File: src/rtl/pps_source.sv
// 1 PPS waveform generator with per-second period trim offered over valid/ready.
// State | meaning: IDLE output low | ARM start delay | HIGH pulse high | LOW rest of second.
`timescale 1ns/1ps
module pps_source #(
  parameter int CLK_FREQ_HZ        = 100_000_000,
  parameter int PULSE_WIDTH_CYCLES = 10_000_000,
  parameter int START_DELAY_CYCLES = 1000,
  parameter int TRIM_W             = 16
) (
  input  logic              CLK_100MHZ,
  input  logic              nRST,
  input  logic              ENABLE,
  input  logic              TRIM_VALID,
  input  logic [TRIM_W-1:0] TRIM_VALUE,
  output logic              TRIM_READY,
  output logic              GPS_PPS,
  output logic              PPS_STROBE,
  output logic [31:0]       SECOND_COUNT
);

  localparam int CW = $clog2(CLK_FREQ_HZ + 2**(TRIM_W-1));
  localparam logic signed [CW:0]   CLK_S      = (CW+1)'(CLK_FREQ_HZ);
  localparam logic signed [CW:0]   ONE_S      = (CW+1)'(1);
  localparam logic        [CW-1:0] PW_LAST    = CW'(PULSE_WIDTH_CYCLES - 1);
  localparam logic        [CW-1:0] DELAY_LAST = CW'(START_DELAY_CYCLES - 1);

  if (CLK_FREQ_HZ - 2**(TRIM_W-1) <= PULSE_WIDTH_CYCLES) begin : g_bad_period
    $error("pps_source: worst-case trimmed period does not exceed the pulse width");
  end
  if (START_DELAY_CYCLES < 1 || START_DELAY_CYCLES > 2**CW) begin : g_bad_delay
    $error("pps_source: START_DELAY_CYCLES out of range for the counter");
  end

  typedef enum logic [1:0] {IDLE, ARM, HIGH, LOW} state_t;

  state_t                    state_q, state_d;
  logic [CW-1:0]             cnt_q, cnt_d;
  logic                      pps_q, pps_d;
  logic                      strobe_q, strobe_d;
  logic [31:0]               sec_cnt_q, sec_cnt_d;
  logic signed [TRIM_W-1:0]  pend_q, pend_d;
  logic signed [TRIM_W-1:0]  act_q, act_d;
  logic                      ready_q, ready_d;

  logic                      rise;
  logic signed [CW:0]        trim_ext;
  logic signed [CW:0]        period_last;

  always_comb begin
    trim_ext    = (CW+1)'(act_q);
    period_last = CLK_S + trim_ext - ONE_S;
  end

  always_comb begin
    state_d   = state_q;
    cnt_d     = cnt_q + 1'b1;
    pps_d     = pps_q;
    strobe_d  = 1'b0;
    sec_cnt_d = sec_cnt_q;
    pend_d    = pend_q;
    act_d     = act_q;
    ready_d   = ready_q;
    rise      = 1'b0;

    if (!ENABLE) begin
      state_d = IDLE;
      cnt_d   = '0;
      pps_d   = 1'b0;
    end else begin
      unique case (state_q)
        IDLE: begin
          state_d = ARM;
          cnt_d   = '0;
          pps_d   = 1'b0;
        end
        ARM:  rise = (cnt_q == DELAY_LAST);
        HIGH: begin
          if (cnt_q == PW_LAST) begin
            state_d = LOW;
            pps_d   = 1'b0;
          end
        end
        LOW:  rise = ($signed({1'b0, cnt_q}) == period_last);
        default: state_d = IDLE;
      endcase
    end

    // The second starting at this edge uses whatever trim was pending before it.
    if (rise) begin
      state_d   = HIGH;
      cnt_d     = '0;
      pps_d     = 1'b1;
      strobe_d  = 1'b1;
      sec_cnt_d = sec_cnt_q + 32'd1;
      act_d     = ready_q ? '0 : pend_q;
      pend_d    = '0;
      ready_d   = 1'b1;
    end

    if (TRIM_VALID && ready_q) begin
      pend_d  = TRIM_VALUE;
      ready_d = 1'b0;
    end
  end

  always_ff @(posedge CLK_100MHZ or negedge nRST) begin
    if (!nRST) begin
      state_q   <= IDLE;
      cnt_q     <= '0;
      pps_q     <= 1'b0;
      strobe_q  <= 1'b0;
      sec_cnt_q <= '0;
      pend_q    <= '0;
      act_q     <= '0;
      ready_q   <= 1'b1;
    end else begin
      state_q   <= state_d;
      cnt_q     <= cnt_d;
      pps_q     <= pps_d;
      strobe_q  <= strobe_d;
      sec_cnt_q <= sec_cnt_d;
      pend_q    <= pend_d;
      act_q     <= act_d;
      ready_q   <= ready_d;
    end
  end

  assign GPS_PPS      = pps_q;
  assign PPS_STROBE   = strobe_q;
  assign SECOND_COUNT = sec_cnt_q;
  assign TRIM_READY   = ready_q;

endmodule

File: config.mk
export PLATFORM = ihp-sg13g2
export DESIGN_NAME = pps_source
export DESIGN_NICKNAME = d
export VERILOG_FILES = /design/src/rtl/pps_source.sv
export SDC_FILE = /design/constraint.sdc
export NUM_CORES = 1
export LEC_CHECK = 0
export ABC_AREA = 1
export BUFFER_PORTS_ARGS = -buffer_cell sg13g2_buf_2
export CAP_MARGIN = 25
export CORE_ASPECT_RATIO = 1.1
export CORE_MARGIN = 17
export CORE_UTILIZATION = 40
export DETAILED_ROUTE_END_ITERATION = 16
export GPL_ROUTABILITY_DRIVEN = 0
export GPL_TIMING_DRIVEN = 0
export SYNTH_ARGS = -nofsm -noshare
export SYNTH_HDL_FRONTEND = slang
export SYNTH_SLANG_ARGS = --single-unit
File: constraint.sdc
create_clock -name CLK_100MHZ -period 2.85 [get_ports CLK_100MHZ]
set_input_delay 0.4275 -clock CLK_100MHZ [delete_from_list [all_inputs] [get_ports CLK_100MHZ]]
set_output_delay 0.4275 -clock CLK_100MHZ [all_outputs]
set_load 0.03 [all_outputs]
File: ihp-sg13g2_excerpts/config.mk
# From ihp-sg13g2/config.mk (excerpt)
# A value set with ?= is a default, which the design's own settings replace.
export DONT_USE_CELLS += \
sg13g2_lgcp_1 \
sg13g2_sighold \
sg13g2_slgcp_1 \
sg13g2_dfrbp_2
export CORE_MARGIN ?= 17.5
export PLACE_DENSITY ?= 0.65
export MIN_ROUTING_LAYER    ?= Metal2
export MAX_ROUTING_LAYER    ?= Metal5
File: ihp-sg13g2_excerpts/tech.lef
# From ihp-sg13g2/lef/sg13g2_tech.lef (excerpt)
LAYER Metal1
  TYPE ROUTING ;
  DIRECTION HORIZONTAL ;
  PITCH 0.42 ;
  WIDTH 0.16 ;
END Metal1
LAYER Metal2
  TYPE ROUTING ;
  DIRECTION VERTICAL ;
  PITCH 0.48 ;
  WIDTH 0.20 ;
END Metal2
LAYER Metal3
  TYPE ROUTING ;
  DIRECTION HORIZONTAL ;
  PITCH 0.42 ;
  WIDTH 0.20 ;
END Metal3
LAYER Metal4
  TYPE ROUTING ;
  DIRECTION VERTICAL ;
  PITCH 0.48 ;
  WIDTH 0.20 ;
END Metal4
LAYER Metal5
  TYPE ROUTING ;
  DIRECTION HORIZONTAL ;
  PITCH 0.42 ;
  WIDTH 0.20 ;
END Metal5
# From ihp-sg13g2/lef/sg13g2_stdcell.lef (excerpt)
SITE CoreSite
  CLASS CORE ;
  SIZE 0.48 BY 3.78 ;
END CoreSite
File: ihp-sg13g2_excerpts/setRC.tcl
# From ihp-sg13g2/setRC.tcl (excerpt)
# kohm/um and pF/um, for estimates until the routed wires are extracted.
set_layer_rc -layer Metal2 -resistance 2.53519E-03 -capacitance 1.69121E-04
set_layer_rc -layer Metal3 -resistance 1.54329E-03 -capacitance 1.82832E-04
set_layer_rc -layer Metal4 -resistance 6.31424E-04 -capacitance 1.66454E-04
set_layer_rc -layer Metal5 -resistance 6.84051E-04 -capacitance 8.57431E-05
set_wire_rc -signal -resistance 2.07259E-03 -capacitance 1.73072E-04
set_wire_rc -clock -resistance 2.48603E-03 -capacitance 1.44812E-04
File: ihp-sg13g2_excerpts/cells.lib
/* Parts of the Liberty data used for synthesis and timing (excerpt, values as in the source). It
   holds, for a selection of cell families, the type with the most instances after synthesis of the
   first run. It also covers part of the worst setup path after layout of the first run. Delay
   tables are given for some arcs of that path, cut to the rows and columns near its slews and
   loads. Further tables are examples, with their first few index points only. Everything else is
   left out. */
/* ihp-sg13g2/lib/sg13g2_stdcell_typ_1p20V_25C.lib */
library (sg13g2_stdcell_typ_1p20V_25C) {
  delay_model : table_lookup;
  capacitive_load_unit (1,pf);
  leakage_power_unit : "1pW";
  time_unit : "1ns";
  voltage_unit : "1V";
  nom_temperature : 25;
  nom_voltage : 1.2;
  operating_conditions (sg13g2_stdcell_typ_1p20V_25C) {
    process : 1;
    temperature : 25;
    voltage : 1.2;
  }
  lu_table_template (TIMING_DELAY_7x7ds1) {
    variable_1 : input_net_transition;
    variable_2 : total_output_net_capacitance;
  }
  power_lut_template (passive_POWER_7x1ds1) {
    variable_1 : input_transition_time;
  }
  cell (sg13g2_a21oi_2) {
    area : 14.5152;
    pin (Y) {
      direction : "output";
      function : "!((A1*A2)+B1)";
      timing () {
        related_pin : "A2";
        timing_sense : negative_unate;
        timing_type : combinational;
        cell_rise (TIMING_DELAY_7x7ds1) {
          index_1 ("0.0186, 0.0966");
          index_2 ("0.001, 0.0468");
          values ( \
            "0.0509954, 0.185723", \
            "0.0785486, 0.218856" \
          );
        }
      }
    }
    pin (A1) {
      direction : "input";
      capacitance : 0.00581304;
    }
    pin (A2) {
      direction : "input";
      capacitance : 0.00608028;
    }
    pin (B1) {
      direction : "input";
      capacitance : 0.00564011;
    }
  }
  cell (sg13g2_buf_2) {
    area : 9.072;
    pin (X) {
      direction : "output";
      function : "A";
      timing () {
        related_pin : "A";
        timing_sense : positive_unate;
        timing_type : combinational;
        cell_fall (TIMING_DELAY_7x7ds1) {
          index_1 ("0.0186, 0.0966");
          index_2 ("0.001, 0.0468, 0.078");
          values ( \
            "0.0610477, 0.122568, 0.157706", \
            "0.0973287, 0.160149, 0.195372" \
          );
        }
      }
    }
    pin (A) {
      direction : "input";
      capacitance : 0.00261926;
    }
  }
  cell (sg13g2_dfrbpq_1) {
    area : 48.9888;
    cell_leakage_power : 510.516;
    pin (Q) {
      direction : "output";
      function : "IQ";
      timing () {
        related_pin : "CLK";
        timing_sense : non_unate;
        timing_type : rising_edge;
        cell_fall (TIMING_DELAY_7x7ds1) {
          index_1 ("0.0186, 0.0966, 0.174");
          index_2 ("0.001, 0.0234");
          values ( \
            "0.154285, 0.209118", \
            "0.191894, 0.246853", \
            "0.217177, 0.272107" \
          );
        }
      }
    }
    pin (CLK) {
      direction : "input";
      capacitance : 0.00276968;
      internal_power () {
        rise_power (passive_POWER_7x1ds1) {
          index_1 ("0.0186, 0.0966");
          values ( \
            "0.0110468, 0.0106605" \
          );
        }
      }
    }
    pin (D) {
      direction : "input";
      capacitance : 0.00141962;
    }
    pin (RESET_B) {
      direction : "input";
      capacitance : 0.00508666;
    }
    ff (IQ,IQN) {
      clear : "RESET_B'";
      clocked_on : "CLK";
      next_state : "D";
    }
  }
  cell (sg13g2_inv_1) {
    area : 5.4432;
    cell_leakage_power : 63.0032;
    pin (Y) {
      direction : "output";
      function : "!(A)";
    }
    pin (A) {
      direction : "input";
      capacitance : 0.00286745;
    }
  }
  cell (sg13g2_inv_4) {
    area : 10.8864;
    pin (Y) {
      direction : "output";
      function : "!(A)";
      timing () {
        related_pin : "A";
        timing_sense : negative_unate;
        timing_type : combinational;
        cell_fall (TIMING_DELAY_7x7ds1) {
          index_1 ("0.0966, 0.174");
          index_2 ("0.001, 0.0936");
          values ( \
            "0.0319803, 0.117677", \
            "0.0399339, 0.151627" \
          );
        }
      }
    }
    pin (A) {
      direction : "input";
      capacitance : 0.0112211;
    }
  }
  cell (sg13g2_nand2_1) {
    area : 7.2576;
    cell_leakage_power : 81.2456;
    pin (Y) {
      direction : "output";
      function : "!(A*B)";
    }
    pin (A) {
      direction : "input";
      capacitance : 0.00288593;
    }
    pin (B) {
      direction : "input";
      capacitance : 0.00297812;
    }
  }
  cell (sg13g2_nand3_1) {
    area : 9.072;
    pin (Y) {
      direction : "output";
      function : "!(A*B*C)";
      timing () {
        related_pin : "B";
        timing_sense : negative_unate;
        timing_type : combinational;
        cell_fall (TIMING_DELAY_7x7ds1) {
          index_1 ("0.0186, 0.0966, 0.174");
          index_2 ("0.001, 0.0234");
          values ( \
            "0.0533148, 0.188643", \
            "0.0793009, 0.223065", \
            "0.0964369, 0.254611" \
          );
        }
      }
    }
    pin (A) {
      direction : "input";
      capacitance : 0.00287977;
    }
    pin (B) {
      direction : "input";
      capacitance : 0.00300949;
    }
    pin (C) {
      direction : "input";
      capacitance : 0.00297917;
    }
  }
  cell (sg13g2_nor2_1) {
    area : 7.2576;
    cell_leakage_power : 82.9235;
    pin (Y) {
      direction : "output";
      function : "!(A+B)";
    }
    pin (A) {
      direction : "input";
      capacitance : 0.00304068;
    }
    pin (B) {
      direction : "input";
      capacitance : 0.00291906;
    }
  }
  cell (sg13g2_o21ai_1) {
    area : 9.072;
    cell_leakage_power : 126.64;
    pin (Y) {
      direction : "output";
      function : "!((A1+A2)*B1)";
    }
    pin (A1) {
      direction : "input";
      capacitance : 0.00337155;
    }
    pin (A2) {
      direction : "input";
      capacitance : 0.0033406;
    }
    pin (B1) {
      direction : "input";
      capacitance : 0.00320963;
    }
  }
}
Word level (Yosys, flattened, before mapping)
Cells that the tools add are included.
Word-level totals
  register bits after elaboration: 96
  output and inout port bits: 35
Cells by class
  $add $sub $neg: 4
  equality and inequality tests: 8
  mux-type cells: 19
  reduce and logical (&&, ||, !) cells: 4
Operators with widths (count)
  $mux 27: 3
  $mux 16: 3
  $add 32x1->32 const B: 1
  $add 28x16->28 const A: 1
  $eq 28x28->1: 1
  $sub 28x2->28 const B: 1
  $add 27x1->27 const B: 1
  $eq 27x10->1 const B: 1
  $eq 27x24->1 const B: 1
  $mux 1: 7
  $mux 2: 3
  $eq 2x2->1 const B: 2
  $ne 4x1->1 const B: 1
  $ne 4x4->1 const B: 1
  $pmux 1 s2: 2
  $pmux 2 s2: 1
  $eq 2x1->1 const B: 1
  $logic_not 2->1: 1
  $reduce_and 2->1: 1
  $reduce_bool 2->1: 1
  $logic_and 1x1->1: 1

Logic depth before layout (Yosys ltp)
Gate-level depths: netlist of the first run.
  word-level depth: 7
  depth in mapped cells: 21
  gate-level depth less buffers: 21

Least setup slack after synthesis of the first run
OpenSTA, ideal clock, no wires.
  path kind: reg-to-reg
  start point: register sec_cnt_q[0], in the netlist SECOND_COUNT[0]
  end point: register sec_cnt_q[31], in the netlist SECOND_COUNT[31]
  library setup time: 119 ps
  arrival time: 2023 ps
  required time: 2731 ps
  slack: 708 ps
  cell stages (with the launch flop): 21
  path buffers: 0
  clock period less this slack: 2142 ps
  cells stage by stage: dfrbpq_1 nand2_1 nor2_2 nand4_1 nor3_2 nand2_2 nor2_2 nand2_1 nor2_1 nand2_1 nor2_1 nand2_2 nor2_1 nand2_2 nor2_2 nand2_2 nor3_2 nand3_1 nor2b_1 nand3_1 nand2_1
Between the ends
  cells in the longest elaborated chain, start to end: 1
RTL lines
  start: declaration: line 40  | logic [31:0] sec_cnt_q, sec_cnt_d;
  start signal: assignment: line 121  | sec_cnt_q <= sec_cnt_d;
  $add 32x1->32: line 94  | sec_cnt_d = sec_cnt_q + 32'd1;
Every way passes these cells.
A chain may end at the register's enable or synchronous reset.

Final worst setup path of the first run
  start point: register act_q[0]
  end point: register act_q[1]
Between the ends
  cells in the longest elaborated chain, start to end: 5
RTL lines
  start: declaration: line 42  | logic signed [TRIM_W-1:0] act_q, act_d;
  start signal: assignment: line 123  | act_q <= act_d;
  $add 28x16->28: line 51  | period_last = CLK_S + trim_ext - ONE_S;
  $sub 28x2->28: line 51
  $eq 28x28->1: line 83  | LOW: rise = ($signed({1'b0, cnt_q}) == period_last);
  $pmux 1 s2: line 70  | unique case (state_q)
  $mux 1: line 65  | if (!ENABLE) begin
Every way passes these cells.

Cells and area after synthesis of the first run, for the excerpt's cell types
Cells by type
  nand2_1: count 127, area of all instances 921.7 sq um
  dfrbpq_1: count 96, area of all instances 4702.9 sq um
  inv_1: count 89, area of all instances 484.4 sq um
  nor2_1: count 61, area of all instances 442.7 sq um
  o21ai_1: count 42, area of all instances 381.0 sq um
  nand3_1: count 31, area of all instances 281.2 sq um
  inv_4: count 2, area of all instances 21.8 sq um
  a21oi_2: count 1, area of all instances 14.5 sq um
  buf_2: count 1, area of all instances 9.1 sq um
  types not in the excerpt (19): count 193, area of all instances 2280.7 sq um
  total: count 643, area of all instances 9540.1 sq um

Cell delays on the worst setup path of the routed design of the first run
Extracted parasitics: loads include the wires, and delays are computed at the effective capacitance, not at the whole load.
Launch
  path kind: reg-to-reg
  launch clock arrival: 0.2960 ns
Arcs
  dfrbpq_1: pins CLK to Q, transitions rise to fall, input wire delay 0.0000 ns, input transition 0.0274 ns, load capacitance 0.0224 pF, cell delay 0.2107 ns
  nor2_2: pins A to Y, transitions fall to rise, input wire delay 0.0003 ns, input transition 0.0762 ns, load capacitance 0.0132 pF, cell delay 0.0959 ns
  nand3_1: pins B to Y, transitions rise to fall, input wire delay 0.0001 ns, input transition 0.0753 ns, load capacitance 0.0134 pF, cell delay 0.1501 ns
  nor3_2: pins B to Y, transitions fall to rise, input wire delay 0.0001 ns, input transition 0.1321 ns, load capacitance 0.0142 pF, cell delay 0.1575 ns
  nand3_1: pins C to Y, transitions rise to fall, input wire delay 0.0001 ns, input transition 0.1282 ns, load capacitance 0.0158 pF, cell delay 0.1853 ns
  nand3_1: pins A to Y, transitions fall to rise, input wire delay 0.0001 ns, input transition 0.1534 ns, load capacitance 0.0034 pF, cell delay 0.0687 ns
  buf_2: pins A to X, transitions rise to rise, input wire delay 0.0000 ns, input transition 0.0536 ns, load capacitance 0.0266 pF, cell delay 0.1123 ns
  nor2b_2: pins A to Y, transitions rise to fall, input wire delay 0.0002 ns, input transition 0.0643 ns, load capacitance 0.0141 pF, cell delay 0.0518 ns
  nand3_1: pins A to Y, transitions fall to rise, input wire delay 0.0001 ns, input transition 0.0389 ns, load capacitance 0.0184 pF, cell delay 0.0850 ns
  nand3_1: pins A to Y, transitions rise to fall, input wire delay 0.0002 ns, input transition 0.0962 ns, load capacitance 0.0118 pF, cell delay 0.1405 ns
  nand2_2: pins A to Y, transitions fall to rise, input wire delay 0.0001 ns, input transition 0.1249 ns, load capacitance 0.0154 pF, cell delay 0.0733 ns
  nand2_2: pins A to Y, transitions rise to fall, input wire delay 0.0002 ns, input transition 0.0579 ns, load capacitance 0.0090 pF, cell delay 0.0577 ns
  nand2_2: pins A to Y, transitions fall to rise, input wire delay 0.0001 ns, input transition 0.0442 ns, load capacitance 0.0119 pF, cell delay 0.0441 ns
  nand2_1: pins A to Y, transitions rise to fall, input wire delay 0.0001 ns, input transition 0.0455 ns, load capacitance 0.0060 pF, cell delay 0.0603 ns
  nor2b_2: pins A to Y, transitions fall to rise, input wire delay 0.0000 ns, input transition 0.0488 ns, load capacitance 0.0066 pF, cell delay 0.0562 ns
  nand2_2: pins B to Y, transitions rise to fall, input wire delay 0.0001 ns, input transition 0.0493 ns, load capacitance 0.0205 pF, cell delay 0.0873 ns
  a21oi_2: pins A2 to Y, transitions fall to rise, input wire delay 0.0006 ns, input transition 0.0783 ns, load capacitance 0.0236 pF, cell delay 0.1406 ns
  inv_4: pins A to Y, transitions rise to fall, input wire delay 0.0006 ns, input transition 0.1249 ns, load capacitance 0.0252 pF, cell delay 0.0596 ns
  buf_8: pins A to X, transitions fall to fall, input wire delay 0.0003 ns, input transition 0.0416 ns, load capacitance 0.0299 pF, cell delay 0.0840 ns
  buf_2: pins A to X, transitions fall to fall, input wire delay 0.0002 ns, input transition 0.0268 ns, load capacitance 0.0464 pF, cell delay 0.1256 ns
  buf_4: pins A to X, transitions fall to fall, input wire delay 0.0002 ns, input transition 0.0812 ns, load capacitance 0.0147 pF, cell delay 0.1020 ns
  buf_1: pins A to X, transitions fall to fall, input wire delay 0.0000 ns, input transition 0.0278 ns, load capacitance 0.0467 pF, cell delay 0.1633 ns
  o21ai_1: pins A1 to Y, transitions fall to rise, input wire delay 0.0004 ns, input transition 0.1488 ns, load capacitance 0.0040 pF, cell delay 0.1301 ns
At the end point
  arrival time: 2.7421 ns
  required time: 3.0129 ns
  slack: 0.2708 ns

==> results of run 1 <==
## stage by stage
step	setup slack [ps]	power (mW)
after CTS	28.3	3.09
final	271	3.06
after floorplan	708	1.81
after global routing	-22.4	3.14
after detailed placement	62.7	1.84
after global placement	468	1.84
## layout by cell type, fill, tap and decap left out, types with 16 or more instances in the layout
cell and count:
dfrbpq_1 96, o21ai_1 42, nand4_1 20, nand3_1 31, buf_2 57, buf_1 42, nor2_1 61, inv_1 89
xnor2_1 34, nand2_1 127, nor3_1 37, buf_16 16
## metal layers
layer	vias to the layer above	wire length (um)	track usage, %
Metal1	2370	-	-
Metal2	2010	9490	17.3
Metal3	104	7070	9.90
Metal4	0	618	0.366
Metal5	-	0	0
## what timing repair did
action	in CTS	in global routing
setup endpoints to repair	0	57
gates resized for setup	0	2
hold endpoints to repair	0	0
setup buffers	0	8
## cells by family (layout without fill, tap and decap cells)
family                    after synthesis  in the layout  synth area share [%]
and+or+nand+nor                       344            344                  31.6
DFF                                    96             96                  49.3
AOI/OAI and AO/OA                      55             55                  5.29
xor gates and xnor gates               40             40                  6.09
buffers and inverters                 108            216                  7.68
## flip-flops by register name (all words and copies together), names as in the netlist
register	cells
cnt_q	27
state_q	2
act_q	16
pend_q	16
TRIM_READY	1
PPS_STROBE	1
SECOND_COUNT	32
GPS_PPS	1
## path summary, 6_finish.rpt
kind	from	to	slack, ps	depth (start not counted)
max	act_q[0]	act_q[1]	270	22
min	act_q[6]	act_q[6]	290	2
max reg2reg	act_q[0]	act_q[1]	270	22
min reg2reg	act_q[6]	act_q[6]	290	2
max in group asynchronous	nRST	SECOND_COUNT[14]	1540	5
min in group asynchronous	nRST	pend_q[5]	470	2
## worst max-delay path, stage by stage, from the launching register on
cell	delay, ps
dfrbpq_1	210
nor2_2	100
nand3_1	150
nor3_2	160
nand3_1	190
nand3_1	70
buf_2	110
nor2b_2	50
nand3_1	80
nand3_1	140
nand2_2	70
nand2_2	60
nand2_2	40
nand2_1	60
nor2b_2	60
nand2_2	90
a21oi_2	140
inv_4	60
buf_8	80
buf_2	130
buf_4	100
buf_1	160
o21ai_1	130
## area by class of cell
cell class | count | area (um^2) | share of cell area, %
sequential | 96 | 4700 | 42.6
multi-input combinational | 439 | 4100 | 37.1
timing repair buffer | 91 | 762 | 6.90
clock buffer | 17 | 749 | 6.78
inverter | 91 | 506 | 4.58
buffer | 17 | 227 | 2.05
## report_power, final
part           switching (mW)  internal, mW
logic                  0.0352        0.0179
clock network           0.396         0.839
registers             0.00369          1.77
==> results.json, run 1 <==
{
  "grt_pass1_vias": 4505,
  "syn_area_um2": 9540,
  "yosysSeqAreaShare_pct": 49.3,
  "syn_to_final_growth_pct": 15.8,
  "synth_warnings": 1,
  "worstMarginPinSlew_ps": 250,
  "insertion_delay_ps": 300,
  "p_leak_nw": 824,
  "vias_per_cell": 5.97,
  "path_max_fanout": 8,
  "cp-start-kind": "flip-flop",
  "nWellTaps": 0,
  "drt_pass1_iterations": 4,
  "drv_fanout": 1,
  "fillCellCount": 1385,
  "fin_util_pct": 47.4,
  "io_pins": 55,
  "violations": "max-fanout violations",
  "num_rows": 42,
  "fin_crit_sh_pct": 90.5,
  "maxSlewHeadroom_pct": 90.0,
  "peakVddDrop_mv": 6.57,
  "die_h_um": 196,
  "post_drt_wl_per_cell_um": 22.9,
  "synth-main-ff-cell": "dfrbpq_1",
  "grt_pass1_wl_mm": 27.8,
  "avgSynthCellArea_um2": 14.8,
  "finClkSkew_ps": 14.2,
  "critical_path_class": "reg2reg",
  "finalMaxSlewViolations": 0,
  "cts_tree": "done",
  "outcome": "finished with violations",
  "dr_total_vias": 4484,
  "cp.required_ps": 3010,
  "drt_iter0_drc": 288,
  "grt-ovfl-total": 0,
  "grt_util_all_layers_pct": 6.66,
  "finalSetupTns_ps": 0,
  "synth-seq-cells": 96,
  "ys_top_cells_by_area": "dfrbpq_1 (49%), nand2_1 (9.7%), xnor2_1 (5.2%), inv_1 (5.1%), nor2_1 (4.6%)",
  "arrival_ps": 2740,
  "synth_common_cells": "nand2_1 (127), dfrbpq_1 (96), inv_1 (89)",
  "cp-end-kind": "flip-flop",
  "initial_core_util_pct": 40.9,
  "cts_made_buffers": 17,
  "synth_cell_types": 28,
  "num_antenna_cells": 0,
  "instances_no_fill": 751,
  "dp.cells": 726,
  "cap_violations": 0,
  "max_freq_mhz": 388,
  "die_area_um2": 35500,
  "syn_inst": 643,
  "place_area_um2": 10200,
  "clockBufferDepth": 2,
  "htree_levels": 4,
  "wirelength_mm": 17.2,
  "ctsHoldBuffers": 0,
  "core_um2": 23300,
  "die_w_um": 181,
  "ant_nets": 0,
  "drive_gt1_share_pct": 17.0,
  "grt_max_degree": 17,
  "synth_top_area_share_pct": 49.3,
  "period_needed_ps": 2580,
  "hold_class": "reg2reg",
  "cts_sinks": 96,
  "whs_ps": 294,
  "final_nets": 773,
  "port-buffer-count": 54,
  "dp_hpwl_mm": 13.7,
  "setup_viol": 0,
  "root_buffer": "buf_8",
  "yosysMostFrequentCell": "nand2_1",
  "stdcell_area_um2": 11100,
  "powerDensity_nw_per_um2": 277,
  "hold_viol_final": 0,
  "drc": 0,
  "antenna_found_initial": 0,
  "synth_fp_nets": 663,
  "clkTransAtPathRegs_ps": 30,
  "synth_top_area_cell": "dfrbpq_1"
}
Note: power is estimated with default switching activity, not from simulation.
==> inputs of run 2 (changes only) <==
CORE_MARGIN = 20   (was 17)
==> run 2 against run 1 <==
  * The flow still finishes with violations (max-fanout violations)
  * Die area increased by 6.5%
  * Largest power group unchanged
  * Cell count decreased by 0.13%
  * First-iteration DRC count decreased by 12%
  * Combinational power decreased by 0.9%
  * Sequential cell count unchanged
  * Setup slack improved by 16 ps
==> results.json, run 2 (same netlist as run 1, synthesis figures left out) <==
{
  "htree_levels": 4,
  "powerDensity_nw_per_um2": 277,
  "dp.cells": 727,
  "wl_metal2_mm": 9.49,
  "r2r_cells": 23,
  "final_common_cell": "nand2_1",
  "clockBufferDepth": 2,
  "grt_pass1_vias": 4462,
  "ant_nets": 0,
  "whs_ps": 289,
  "violations": "max-fanout violations",
  "p_leak_nw": 828,
  "antenna_found_initial": 0,
  "num_rows": 42,
  "initial_core_util_pct": 40.9,
  "drive_gt1_share_pct": 17.2,
  "max_freq_mhz": 390,
  "outcome": "finished with violations",
  "worstHoldStart": "act_q[3]",
  "instances_no_fill": 750,
  "finClkSkew_ps": 2.72,
  "cts_sinks": 96,
  "peakVddDrop_mv": 7.46,
  "rr_startpoint": "act_q[0]",
  "cts_tree": "done",
  "layout_setup_ws_ps": 287,
  "worstMarginPinSlew_ps": 250,
  "arrival_ps": 2720,
  "die_w_um": 187,
  "grt_max_degree": 17,
  "critical_path_class": "reg2reg",
  "insertion_delay_ps": 290,
  "cap_violations": 0,
  "fin_util_pct": 47.4,
  "port-buffer-count": 54,
  "die_area_um2": 37800,
  "endpoint": "act_q[11]",
  "grt-ovfl-total": 0,
  "vias_per_cell": 5.97,
  "io_pins": 55,
  "cp.required_ps": 3010,
  "root_buffer": "buf_8",
  "mostFrequentLayoutCells": "nand2_1 (127), dfrbpq_1 (96), inv_1 (89), nor2_1 (61), buf_2 (57)",
  "post_drt_wl_per_cell_um": 22.9,
  "cp-start-kind": "flip-flop",
  "dr_total_vias": 4474,
  "core_um2": 23300,
  "drt_iter0_drc": 254,
  "hold_viol_final": 0,
  "drt_pass1_iterations": 4,
  "wl_metal4_um": 525,
  "clkTransAtPathRegs_ps": 30,
  "maxSlewHeadroom_pct": 90.0,
  "path_max_fanout": 8,
  "pre_cts_ws_ps": 62.2,
  "regToRegSetupSlack_ps": 290,
  "die_h_um": 202,
  "grt_util_all_layers_pct": 6.23,
  "largest_register_ff_count": 32,
  "place_area_um2": 10200,
  "critical_path.startpoint": "act_q[0]",
  "period_needed_ps": 2560,
  "cp-end-kind": "flip-flop",
  "nWellTaps": 0,
  "ctsHoldBuffers": 0,
  "wl_metal3_mm": 7.15,
  "setup_viol": 0,
  "drc": 0,
  "finalMaxSlewViolations": 0,
  "stdcell_area_um2": 11100,
  "total_power_mw": 3.06,
  "wirelength_mm": 17.2,
  "hold_class": "reg2reg",
  "final_nets": 772,
  "fin_crit_sh_pct": 89.9,
  "num_antenna_cells": 0,
  "finalSetupTns_ps": 0,
  "worstReg2RegEnd": "act_q[11]",
  "syn_to_final_growth_pct": 15.9,
  "cts_made_buffers": 17,
  "grt_pass1_wl_mm": 27.9,
  "drv_fanout": 1,
  "dp_hpwl_mm": 13.7,
  "grt_setup_unrepaired": "false"
}
-- run 2: cell types whose count changed in the layout (fill, tap and decap cells not counted) --
| cell | change |
|---|---|
| buf_1 | -2 |
| buf_8 | +1 |
-- run 2: worst max-delay path, cell delays in order (launching register included) --
cell and delay (ps):
dfrbpq_1 220, nor2_2 100, nand3_1 150, nor3_2 140, nand3_1 180, nand3_1 70, buf_2 110, nor2b_2 50
nand3_1 90, nand3_1 130, nand2_2 70, nand2_2 60, nand2_2 40, nand2_1 60, nor2b_2 60, nand2_2 90
a21oi_2 100, buf_8 100, inv_4 40, buf_8 80, buf_2 120, buf_4 100, buf_1 140, o21ai_1 120
-- run 2: worst min-delay path by stage --
stage / end / cells past startpoint
CTS: pend_q[11] / 3
global route: pend_q[3] / 3
floorplan: act_q[6] / 2
finish: act_q[3] / 2
global placement: act_q[6] / 2
detailed placement: act_q[3] / 2
-- run 2: layout make-up --
class	count	area, um^2
Timing Repair Buffer	90	771
Buffer	17	227
Fill cell	1362	12300
Inverter	91	506
Multi-Input combinational cell	439	4100
Sequential cell	96	4700
Clock buffer	17	749
-- run 2: report_power, final --
part           internal [mW]  switching [mW]  total, mW
registers               1.77         0.00348       1.77
clock network          0.839           0.398       1.24
logic                 0.0178          0.0347     0.0526
-- run 2: timing repair --
action	CTS	global route
endpoints found under the hold margin	0	0
resized for setup	0	2
endpoints found under the setup margin	0	42
setup buffers	0	6
-- run 2: per-layer routing --
metal	GRT usage, %	part of all wire, %	vias to the layer above
Metal5	0	0.18	-
Metal4	0	3.1	2
Metal3	9.39	42	128
Metal2	16.4	55	1987
Metal1	-	-	2357
==> inputs of run 3 (changes only) <==
REMOVE_ABC_BUFFERS = 1   (was unset)
==> run 3 against run 2 <==
  * Non-clock buffer count shrank 9
  * Largest power group unchanged
  * Sequential cell count is the same
  * Power shrank 0.38%
  * Sequential share of layout area grew 0.49 points
  * Clock power is essentially flat
  * Clock skew grew 5.1 ps
  * Critical path depth is the same
  * Core utilization shrank 0.54 points
  * The flow still finishes with violations (max-fanout violations)
  * First-iteration DRC count shrank 28%
  * Cell count shrank 1.2%
==> results.json, run 3 (same netlist as run 1, synthesis figures left out) <==
{
  "drt_iter0_drc": 183,
  "cpMaxStageDelayCell": "dfrbpq_1",
  "grt_util_metal4_pct": 0.129,
  "whs_ps": 292,
  "finalSetupTns_ps": 0,
  "grt_max_degree": 17,
  "initial_core_util_pct": 40.9,
  "worstReg2RegEnd": "cnt_q[4]",
  "fin_crit_sh_pct": 91.6,
  "dp.cells": 719,
  "worstHoldStart": "act_q[6]",
  "die_h_um": 202,
  "path_common_cell": "nand3_1",
  "dr_total_vias": 4325,
  "grt_pass1_vias": 4338,
  "cp.required_ps": 3020,
  "crit_chain": "nor2_2, nand3_1, nor3_2, nand3_1, buf_1, nand2_1, xnor2_1, inv_1, nand3_1, nor2b_1, nand3_1, nor2_1, nor2b_2, nand2_2, a21oi_2, buf_8, buf_2, nor2_1, inv_4, buf_1, buf_4, buf_2, nor3_1",
  "nWellTaps": 0,
  "total_power_mw": 3.05,
  "regToRegSetupSlack_ps": 240,
  "critical-path-max-stage-delay_ps": 210,
  "arrival_ps": 2780,
  "drive_gt1_share_pct": 17.1,
  "die_area_um2": 37800,
  "p_leak_nw": 823,
  "hold_viol_final": 0,
  "dp_hpwl_mm": 13.1,
  "cp-start-kind": "flip-flop",
  "powerDensity_nw_per_um2": 279,
  "root_buffer": "buf_8",
  "port-buffer-count": 54,
  "antenna_found_initial": 0,
  "io_pins": 55,
  "cap_violations": 0,
  "violations": "max-fanout violations",
  "period_needed_ps": 2610,
  "core_um2": 23300,
  "ctsHoldBuffers": 0,
  "fin_util_pct": 46.9,
  "largest_register_ff_count": 32,
  "cts_tree": "done",
  "path_max_fanout": 8,
  "htree_levels": 4,
  "ant_nets": 0,
  "max_freq_mhz": 383,
  "grt_pass1_wl_mm": 26.6,
  "cp-end-kind": "flip-flop",
  "peakVddDrop_mv": 8.35,
  "final_nets": 763,
  "layout_setup_ws_ps": 240,
  "cts_made_buffers": 17,
  "finClkSkew_ps": 7.81,
  "drt_pass1_iterations": 4,
  "maxSlewHeadroom_pct": 90.2,
  "rr_startpoint": "act_q[0]",
  "grt_setup_unrepaired": "false",
  "syn_to_final_growth_pct": 14.6,
  "grt_util_all_layers_pct": 5.97,
  "place_area_um2": 10100,
  "wirelength_mm": 16.4,
  "drv_fanout": 1,
  "num_antenna_cells": 0,
  "finalMaxSlewViolations": 0,
  "mostFrequentLayoutCells": "nand2_1 (127), dfrbpq_1 (96), inv_1 (89), nor2_1 (61), buf_2 (59)",
  "worstMarginPinSlew_ps": 246,
  "die_w_um": 187,
  "busiest_layer": "Metal2",
  "min_to": "act_q[6]",
  "cts_sinks": 96,
  "post_drt_wl_per_cell_um": 22.2,
  "use_metal2_pct": 15.3,
  "hold_class": "reg2reg",
  "clkTransAtPathRegs_ps": 30,
  "whs_path_depth": 2,
  "final_common_cell": "nand2_1",
  "vias_per_cell": 5.84,
  "stdcell_area_um2": 10900,
  "grtUsagemetal3_pct": 9.15,
  "num_rows": 42,
  "insertion_delay_ps": 300,
  "r2r_cells": 23,
  "instances_no_fill": 741,
  "clockBufferDepth": 2,
  "outcome": "finished with violations",
  "grt-ovfl-total": 0,
  "pre_cts_ws_ps": -450,
  "setup_viol": 0,
  "critical_path_class": "reg2reg",
  "drc": 0
}
-- run 3: changes by cell type in the layout (fill, tap and decap cells not counted), sizes merged --
cell | before | now
buf | 124 | 115
-- run 3: area by class of cell --
| class | instances | area (um^2) |
|---|---|---|
| Fill cell | 1417 | 12400 |
| Sequential cell | 96 | 4700 |
| Multi-Input combinational cell | 439 | 4110 |
| Timing Repair Buffer | 98 | 864 |
| Clock buffer | 17 | 749 |
| Inverter | 91 | 506 |
-- run 3: worst max path at each step --
stage / startpoint / cells after the start / slack, ps / endpoint
after global routing: act_q[0] / 23 / 20 / pend_q[5]
after global placement: act_q[0] / 18 / -30 / pend_q[3]
final: act_q[0] / 23 / 240 / cnt_q[4]
after floorplan: act_q[0] / 18 / 610 / pend_q[0]
after detailed placement: act_q[0] / 23 / -450 / pend_q[14]
after CTS: act_q[0] / 24 / -40 / pend_q[11]
-- run 3: worst max-delay path: cells and delay by family (launching register included) --
| family | cells | cell delay [ps] |
|---|---|---|
| buf+inv | 8 | 870 |
| compound gates | 1 | 100 |
| simple gates | 13 | 1220 |
| xor+xnor | 1 | 80 |
| flops | 1 | 210 |
-- run 3: timing repair --
action	in CTS	in global routing
cloned	0	0
setup buffers	3	2
resized for setup	6	10
setup endpoints to repair	59	40
pin swaps	3	5
-- run 3: where the power goes --
group | switching (mW) | total, mW | internal, mW
clock network | 0.390 | 1.23 | 0.839
registers | 0.00333 | 1.77 | 1.77
logic | 0.0335 | 0.0488 | 0.0152
total | 0.427 | 3.05 | 2.62
-- run 3: metal layers --
layer   vias up  wire, um
Metal1     2341         -
Metal2     1906      8760
Metal3       78      7110
Metal4        0       569
Metal5        -         0
